===== config.mk =====
export PLATFORM = ihp-sg13g2
export DESIGN_NAME = tx_frame_collector
export DESIGN_NICKNAME = d
export VERILOG_FILES = /design/src/rtl/tx_frame_collector.sv
export SDC_FILE = /design/constraint.sdc
export NUM_CORES = 1
export LEC_CHECK = 0
export BUFFER_PORTS_ARGS = -buffer_cell sg13g2_buf_2
export CAP_MARGIN = 15
export CORE_MARGIN = 17
export CORE_UTILIZATION = 45
export DETAILED_ROUTE_END_ITERATION = 10
export PLACE_DENSITY = 0.74
export SLEW_MARGIN = 10
export SYNTH_ARGS = -nofsm -noshare
export SYNTH_HDL_FRONTEND = slang
export SYNTH_SLANG_ARGS = --single-unit

===== constraint.sdc =====
create_clock -name clk -period 2 [get_ports clk]
set_input_delay 0 -clock clk [delete_from_list [all_inputs] [get_ports clk]]
set_output_delay 0 -clock clk [all_outputs]
set_load 0.03 [all_outputs]

===== src/rtl/tx_frame_collector.sv =====
`timescale 1ns/1ps
// Groups tx_en-high runs of a byte stream into frames, buffers each whole frame,
// then replays it on a valid/ready stream with length/XOR/error on the last beat.
module tx_frame_collector #(
  parameter int DATA_DEPTH = 32,
  parameter int DESC_DEPTH = 4,
  parameter int MAX_LEN    = 64
) (
  input  logic        clk,
  input  logic        rst,
  input  logic [7:0]  txd,
  input  logic        tx_en,
  output logic [7:0]  out_data,
  output logic        out_valid,
  input  logic        out_ready,
  output logic        out_last,
  output logic [7:0]  out_len,
  output logic [7:0]  out_chk,
  output logic        out_err,
  output logic [15:0] frm_cnt,
  output logic [15:0] drop_cnt
);
  localparam int DAW = $clog2(DATA_DEPTH);
  localparam int QAW = $clog2(DESC_DEPTH);
  localparam logic [7:0] MAX_LEN8 = 8'(MAX_LEN);

  typedef enum logic [1:0] {SYNC, IDLE, RECV, DROP} in_state_t;
  typedef enum logic {O_IDLE, O_DATA} out_state_t;
  typedef struct packed {
    logic [7:0] len;
    logic [7:0] chk;
    logic       err;
  } desc_t;

  // ---------------- byte FIFO (extra pointer bit distinguishes full/empty)
  logic [7:0] data_mem_q [DATA_DEPTH];
  logic [DAW:0] dwr_q, dwr_d, drd_q, drd_d;
  logic d_push, d_pop, d_full;

  assign d_full = (dwr_q[DAW] != drd_q[DAW]) && (dwr_q[DAW-1:0] == drd_q[DAW-1:0]);

  always_comb begin
    dwr_d = d_push ? dwr_q + (DAW+1)'(1) : dwr_q;
    drd_d = d_pop  ? drd_q + (DAW+1)'(1) : drd_q;
  end

  always_ff @(posedge clk) begin
    if (d_push) data_mem_q[dwr_q[DAW-1:0]] <= txd;
  end

  // ---------------- descriptor FIFO
  desc_t desc_mem_q [DESC_DEPTH];
  logic [QAW:0] qwr_q, qwr_d, qrd_q, qrd_d;
  logic q_push, q_pop, q_full, q_empty;
  desc_t q_wdata, q_rdata;

  assign q_full  = (qwr_q[QAW] != qrd_q[QAW]) && (qwr_q[QAW-1:0] == qrd_q[QAW-1:0]);
  assign q_empty = (qwr_q == qrd_q);
  assign q_rdata = desc_mem_q[qrd_q[QAW-1:0]];

  always_comb begin
    qwr_d = q_push ? qwr_q + (QAW+1)'(1) : qwr_q;
    qrd_d = q_pop  ? qrd_q + (QAW+1)'(1) : qrd_q;
  end

  always_ff @(posedge clk) begin
    if (q_push) desc_mem_q[qwr_q[QAW-1:0]] <= q_wdata;
  end

  // ---------------- input side
  in_state_t   in_state_q, in_state_d;
  logic [7:0]  len_q, len_d, chk_q, chk_d;
  logic        err_q, err_d;
  logic [15:0] frm_cnt_q, frm_cnt_d, drop_cnt_q, drop_cnt_d;
  logic        take_byte;
  logic [7:0]  cur_len, cur_chk;
  logic        cur_err;

  always_comb begin
    in_state_d = in_state_q;
    len_d      = len_q;
    chk_d      = chk_q;
    err_d      = err_q;
    frm_cnt_d  = frm_cnt_q;
    drop_cnt_d = drop_cnt_q;
    d_push     = 1'b0;
    q_push     = 1'b0;
    q_wdata    = '{len: len_q, chk: chk_q, err: err_q};
    take_byte  = 1'b0;
    cur_len    = len_q;
    cur_chk    = chk_q;
    cur_err    = err_q;
    case (in_state_q)
      SYNC: if (!tx_en) in_state_d = IDLE;
      IDLE: begin
        if (tx_en) begin
          if (q_full) begin
            in_state_d = DROP;
            if (drop_cnt_q != 16'hFFFF) drop_cnt_d = drop_cnt_q + 16'd1;
          end else begin
            in_state_d = RECV;
            cur_len    = 8'd0;
            cur_chk    = 8'd0;
            cur_err    = 1'b0;
            take_byte  = 1'b1;
          end
        end
      end
      RECV: begin
        if (tx_en) begin
          take_byte = 1'b1;
        end else begin
          q_push     = 1'b1;
          frm_cnt_d  = frm_cnt_q + 16'd1;
          in_state_d = IDLE;
        end
      end
      DROP: if (!tx_en) in_state_d = IDLE;
      default: in_state_d = SYNC;
    endcase
    // Bytes beyond capacity are counted as an error but never stored.
    if (take_byte) begin
      if (!d_full && (cur_len < MAX_LEN8)) begin
        d_push = 1'b1;
        len_d  = cur_len + 8'd1;
        chk_d  = cur_chk ^ txd;
        err_d  = cur_err;
      end else begin
        len_d  = cur_len;
        chk_d  = cur_chk;
        err_d  = 1'b1;
      end
    end
  end

  // ---------------- output side
  out_state_t o_state_q, o_state_d;
  logic [7:0] cnt_q, cnt_d, olen_q, olen_d, ochk_q, ochk_d;
  logic       oerr_q, oerr_d;

  always_comb begin
    o_state_d = o_state_q;
    cnt_d     = cnt_q;
    olen_d    = olen_q;
    ochk_d    = ochk_q;
    oerr_d    = oerr_q;
    q_pop     = 1'b0;
    d_pop     = 1'b0;
    out_valid = 1'b0;
    out_last  = 1'b0;
    out_data  = 8'd0;
    out_len   = 8'd0;
    out_chk   = 8'd0;
    out_err   = 1'b0;
    case (o_state_q)
      O_IDLE: begin
        if (!q_empty) begin
          q_pop  = 1'b1;
          olen_d = q_rdata.len;
          ochk_d = q_rdata.chk;
          oerr_d = q_rdata.err;
          // Zero-length frames (all bytes discarded) are consumed silently.
          if (q_rdata.len != 8'd0) begin
            o_state_d = O_DATA;
            cnt_d     = q_rdata.len;
          end
        end
      end
      O_DATA: begin
        out_valid = 1'b1;
        out_data  = data_mem_q[drd_q[DAW-1:0]];
        out_last  = (cnt_q == 8'd1);
        if (out_last) begin
          out_len = olen_q;
          out_chk = ochk_q;
          out_err = oerr_q;
        end
        if (out_ready) begin
          d_pop = 1'b1;
          cnt_d = cnt_q - 8'd1;
          if (out_last) o_state_d = O_IDLE;
        end
      end
      default: o_state_d = O_IDLE;
    endcase
  end

  assign frm_cnt  = frm_cnt_q;
  assign drop_cnt = drop_cnt_q;

  always_ff @(posedge clk or posedge rst) begin
    if (rst) begin
      dwr_q      <= '0;
      drd_q      <= '0;
      qwr_q      <= '0;
      qrd_q      <= '0;
      in_state_q <= SYNC;
      len_q      <= 8'd0;
      chk_q      <= 8'd0;
      err_q      <= 1'b0;
      frm_cnt_q  <= 16'd0;
      drop_cnt_q <= 16'd0;
      o_state_q  <= O_IDLE;
      cnt_q      <= 8'd0;
      olen_q     <= 8'd0;
      ochk_q     <= 8'd0;
      oerr_q     <= 1'b0;
    end else begin
      dwr_q      <= dwr_d;
      drd_q      <= drd_d;
      qwr_q      <= qwr_d;
      qrd_q      <= qrd_d;
      in_state_q <= in_state_d;
      len_q      <= len_d;
      chk_q      <= chk_d;
      err_q      <= err_d;
      frm_cnt_q  <= frm_cnt_d;
      drop_cnt_q <= drop_cnt_d;
      o_state_q  <= o_state_d;
      cnt_q      <= cnt_d;
      olen_q     <= olen_d;
      ochk_q     <= ochk_d;
      oerr_q     <= oerr_d;
    end
  end

endmodule

# Word-level counts from Yosys, hierarchy flattened
# Memory sizes are Yosys's and may differ from the RTL's.
# Index checks and enable logic that the tools add are counted.
[word_totals] in_bits=12 latch_bits=0 ram_bits=324 mem_count=2 reg_bits=95 output_inout_bits=59 word_cells=111 rom_bits=0
[mem_list] name="data_mem_q" depth=32 word_bits=8 rd=1 rd_ports_with_merged_regs=0 write_ports=1 line_no="36" text="logic [7:0] data_mem_q [DATA_DEPTH];"
[mem_list] name="desc_mem_q" depth=4 word_bits=17 rd=1 rd_ports_with_merged_regs=0 write_ports=1 line_no="52" text="desc_t desc_mem_q [DESC_DEPTH];"
[classes] multipliers=0 bitwise=4 n_eq_ne=18 n_reduce_logical=13 mux=50 add_sub_neg=8 div=0 order_cmp=1 shifts=0
[ops] op="$mux W8" count=16
[ops] op="$add A16 B1 Y16 const B" count=2
[ops] op="$mux W1" count=28
[ops] op="$ne A16 B16 Y1 const B" count=1
[ops] op="$pmux W8 S2" count=1
[ops] op="$ne A2 B2 Y1 const B" count=7
[ops] op="$add A6 B1 Y6 const B" count=2
[ops] op="$add A8 B1 Y8 const B" count=1
[ops] op="$eq A8 B1 Y1 const B" count=1
[ops] op="$lt A8 B7 Y1 const B" count=1
[ops] op="$reduce_and A4 Y1" count=2
[ops] op="$reduce_bool A8 Y1" count=1
[ops] op="$sub A8 B1 Y8 const B" count=1
[ops] op="$xor A8 B8 Y8" count=1
[ops] op="$add A3 B1 Y3 const B" count=2
[ops] op="$reduce_and A2 Y1" count=3
[ops] op="$eq A5 B5 Y1" count=1
[ops] op="$eq A2 B2 Y1 const B" count=2
[ops] op="$mux W2" count=2
[ops] op="$pmux W1 S2" count=2
[ops] op="$pmux W2 S2" count=1
[ops] op="$eq A3 B3 Y1" count=1
[ops] op="$logic_and A1 B1 Y1" count=3
[ops] op="$not A1 Y1" count=3
[ops] op="other kinds (8)" count=9

# Logic depth before layout (Yosys ltp)
[depth] ltp_word=11 mapped_depth=11 depth_no_buf=6

# Worst setup path after synthesis
# OpenSTA, ideal clock, no wires.
[synth_timing] path_kind="register -> register" startpoint="register frm_cnt_q[2] (netlist: frm_cnt[2])" endpoint="register frm_cnt_q[15] (netlist: frm_cnt[15])" path_stages_with_launch=9 required_time_ps=1874 synth_period_minus_slack_ps=1417 path_buffers=2 path_slack_ps=583 setup_ps=126 arrival_time_ps=1291 cell_sequence="dfrbpq_1 nor2b_1 nand4_1 buf_2 nor4_2 and3_1 buf_2 nand4_1 xnor2_1"
[synth_via] elab_chain_len=1
[synth_rtl] element="from (decl)" line_no="74" text="logic [15:0] frm_cnt_q, frm_cnt_d, drop_cnt_q, drop_cnt_d;"
[synth_rtl] element="from (signal assigned)" line_no="217" text="frm_cnt_q <= frm_cnt_d;"
[synth_rtl] element="$add A16 B1 Y16" line_no="114" text="frm_cnt_d = frm_cnt_q + 16'd1;"
# No other way between the ends.
# A chain may end at the register's enable or synchronous reset.

# Worst setup path after layout
[layout_timing] startpoint="register qrd_q[0]" endpoint="memory data_mem_q[17][0]"
[layout_via] elab_chain_len=11 elab_cells_between_ends=14 classes_between="order compare: 1; eq/ne: 1; mux: 10; reduce/logical: 2"
[layout_rtl] element="from (decl)" line_no="53" text="logic [QAW:0] qwr_q, qwr_d, qrd_q, qrd_d;"
[layout_rtl] element="from (signal assigned)" line_no="212" text="qrd_q <= qrd_d;"
[layout_rtl] element="$eq A2 B2 Y1 (*)" line_no="57" text="assign q_full = (qwr_q[QAW] != qrd_q[QAW]) && (qwr_q[QAW-1:0] == qrd_q[QAW-1:0]);"
[layout_rtl] element="$logic_and A1 B1 Y1 (*)" line_no="57"
[layout_rtl] element="$mux W8" line_no="97" text="if (q_full) begin"
[layout_rtl] element="$mux W8" line_no="96" text="if (tx_en) begin"
[layout_rtl] element="$mux W8" line_no="93" text="case (in_state_q)"
[layout_rtl] element="$lt A8 B7 Y1" line_no="123" text="if (!d_full && (cur_len < MAX_LEN8)) begin"
[layout_rtl] element="$logic_and A1 B1 Y1" line_no="123"
[layout_rtl] element="$mux W1" line_no="123"
[layout_rtl] element="$mux W1 (*)" line_no="122" text="if (take_byte) begin"
[layout_rtl] element="$mux W1 (*)" line_no="48" text="if (d_push) data_mem_q[dwr_q[DAW-1:0]] <= txd;"
[layout_rtl] element="$mux W1 (implied by the code) (*)" line_no="48"
[layout_rtl] element="to (decl)" line_no="36"
# Mark *: on every way between the ends. The rest lies on a longest branch, timed or not.

==> flow_metrics.py <==
metrics = {
    "run_status": {
        "status": "finished clean",
    },
    "clock_network": {
        "clockRootBuffer": "buf_16",
        "cts_buffer_depth": 3,
        "clkLatencyLatePin_ns": 0.29,
        "cts_num_sinks": 419,
        "cts_tree": "done",
        "cts_inserted_buffers": 62,
        "htreeDepth": 3,
        "clk_pin_slew_ns": 0.03,
    },
    "floorplanning": {
        "die_h_um": 316,
        "coreArea_um2": 78700,
        "tap_cells": 0,
        "row_count": 74,
        "die_w_um": 316,
        "initial_utilization_pct": 45.4,
        "ioPinCount": 71,
        "fp.dieArea_um2": 99600,
    },
    "final_layout": {
        "final_common_cell": "dfrbpq_1",
        "final_cell_mix": "418 x dfrbpq_1, 348 x mux2_1, 324 x tiehi",
        "area_growth_pct": 16.0,
        "final_nets": 1876,
        "antennaDiodeCount": 0,
        "drive_above_1_share_pct": 9.00,
    },
    "yosys": {
        "ys_types": 33,
        "synth_area_leaders": "dfrbpq_1 58%, mux2_1 18%, mux4_1 9.5%",
        "synth-compound-area-share_pct": 1.59,
        "yosys.area_share.xor_xnor_pct": 2.72,
        "synthMuxAreaShare_pct": 27.2,
        "ys_ff_latch": 419,
        "synth_top_area_share_pct": 57.5,
        "synth_comb_area_leader": "multiplexers",
        "yosysTopAreaCell": "dfrbpq_1",
        "synth.avg_cell_area_um2": 25.2,
        "syn_area_um2": 35700,
        "syn_inst": 1417,
        "synthFlopType": "dfrbpq_1",
        "ys_seq_area_share_pct": 57.5,
        "synth-warning-count": 1,
        "yosys.area_share.simple_pct": 6.11,
    },
    "worst_setup_path": {
        "rr_startpoint": "qrd_q[0]",
        "cp_data_arrival_time_ns": 2.05,
        "worstPathRequired_ns": 2.16,
        "cp_top_family": "simple AND/OR/NAND/NOR gates",
        "critPathKind": "flop to flop",
        "ff2ff_setup_slack_ns": 0.11,
        "reg2reg_depth": 8,
        "cp_slowest_cell": "and3_1",
        "worstPathMaxFanout": 8,
        "slowest_delay_ns": 0.32,
        "reg2reg_to": "data_mem_q[17][0]",
        "crit_chain": "xor2_1, or3_1, a21oi_1, nor3_2, buf_2, buf_1, and3_1, mux2_1",
        "startpoint_type": "flop",
        "path_buf_inv": 2,
        "crit_path_end_kind": "flop",
    },
    "placement": {
        "gp_congestion": 0.442,
        "io_buffer_count": 70,
        "preCtsSetupSlack_ns": 0.151,
        "dp_hpwl_um": 42800,
    },
    "grt": {
        "grt_usage_pct": 7.69,
        "grt_first_pass_wirelength_um": 90200,
        "grt_pass1_vias": 12500,
        "grt_start_max_net_pins": 9,
        "antenna_found_initial": 0,
        "grt-ovfl-total": 0,
    },
    "sta": {
        "hold_viol_final": 0,
        "drv_fanout": 0,
        "worst-slew-pin-transition_ns": 0.731,
        "fin_crit_ns": 1.89,
        "fin_worst_skew_ns": 0.00881,
        "rsz0062_at_grt": "false",
        "setup_viol": 0,
        "finalMaxSlewViolations": 0,
        "fmax_mhz": 529,
        "finalSetupTns_ns": 0,
        "finalWorstSetupSlack_ns": 0.108,
        "relSlewSlack_pct": 70.8,
        "finalCritPeriodShare_pct": 94.6,
    },
    "route": {
        "via_per_inst": 6.09,
        "vias": 11400,
        "drtPass1Iterations": 4,
        "drt_iter0_markers": 407,
        "postRouteAntennaNets": 0,
        "dr_wl_metal4_um": 982,
        "route.metal3.wl_um": 26500,
        "wl_um": 58900,
        "drcViolationCount": 0,
        "metal2_length_um": 31400,
        "wl_per_cell_um": 31.6,
    },
    "pwr": {
        "vdd_drop_max_mv": 6.98,
        "p_leak_nw": 2630,
        "power_density_nw_per_um2": 688,
    },
    "run": {
        "max_cap_violations": 0,
    },
    "worst_hold_path": {
        "hold_class": "input port to asynchronous set/reset pin",
    },
}
-- sequential cells by signal, summed over array words and instances (netlist names) --
name / cells
chk_q: 8
cnt_q: 8
data_mem_q: 256
desc_mem_q: 68
drd_q: 6
drop_cnt: 16
dwr_q: 6
err_q: 1
frm_cnt: 16
in_state_q: 2
len_q: 8
o_state_q: 1
ochk_q: 8
oerr_q: 1
olen_q: 8
qrd_q: 3
qwr_q: 3
-- where the power goes --
group	switching, mW	total [mW]	internal [mW]
clock	2.47	7.26	4.79
combinational	2.27	5.75	3.48
sequential	0.949	15.5	14.5
total	5.69	28.5	22.8
-- through the flow --
step | cell area [um2] | hold WS (ns) | cells | utilization [%] | power, mW
after floorplan | 38000 | 0.169 | 1740 | - | 20.1
after global placement | 38200 | 0.235 | 1790 | 48.6 | 21.1
after detailed placement | 38200 | 0.240 | 1790 | 48.6 | 21.3
after CTS | 41400 | 0.226 | 1866 | 52.6 | 28.6
after global routing | 41400 | 0.246 | 1866 | 52.6 | 29.4
final | 41400 | 0.254 | 1866 | 52.6 | 28.5
-- area by class of cell --
class	count	area [um2]
clock buffers	66	2990
fillers	3998	37300
inverters	23	125
multi-input cells	804	13400
flip-flops and latches	419	20500
tie cells	324	2350
repair buffers	230	1960
-- cells by family after synthesis --
| kind of cell | Yosys count |
|---|---|
| buffers and inverters | 193 |
| XOR/XNOR | 67 |
| AO/OA/AOI/OAI | 58 |
| other | 1 |
| AND/OR/NAND/NOR | 242 |
| flip-flops | 419 |
| multiplexers | 437 |
-- worst max path at each step --
stage / start / endpoint / slack [ns] / cells past startpoint
floorplan: rst / chk_q[0] / 0.15 / 1
global placement: qrd_q[0] / data_mem_q[19][1] / 0.18 / 8
detailed placement: qrd_q[0] / data_mem_q[19][7] / 0.15 / 8
CTS: drd_q[0] / out_data[2] / 0.007 / 8
global route: qrd_q[0] / data_mem_q[17][0] / 0.006 / 8
finish: qrd_q[0] / data_mem_q[17][0] / 0.11 / 8
-- metal layers --
metal	up-vias	share of wire [%]	track usage, %
Metal4	0	1.7	0.0770
Metal3	126	45	12.7
Metal2	5231	53	18.6
Metal1	6010	-	-
Metal5	-	0	0
-- timing repair --
item | 4_1_cts | 5_1_grt
setup buffers | 0 | 0
endpoints found under the setup margin | 8 | 9
resized for setup | 6 | 8
hold buffers | 10 | 0
endpoints found under the hold margin | 28 | 0
-- synthesized netlist by cell type, types with 23 or more instances --
cell,count
mux4_1,89
nand3_1,31
mux2_1,348
buf_2,31
inv_1,23
nor2_1,23
buf_1,105
xor2_1,29
nand2_1,72
a21oi_1,25
dfrbpq_1,419
xnor2_1,38
and2_1,35
o21ai_1,24
buf_4,26
-- worst min-delay path, cell delays in order --
cell,delay [ns]
buf_2,0.06
inv_1,0.22
buf_1,0.15
Power figures use the tool's default switching activity.
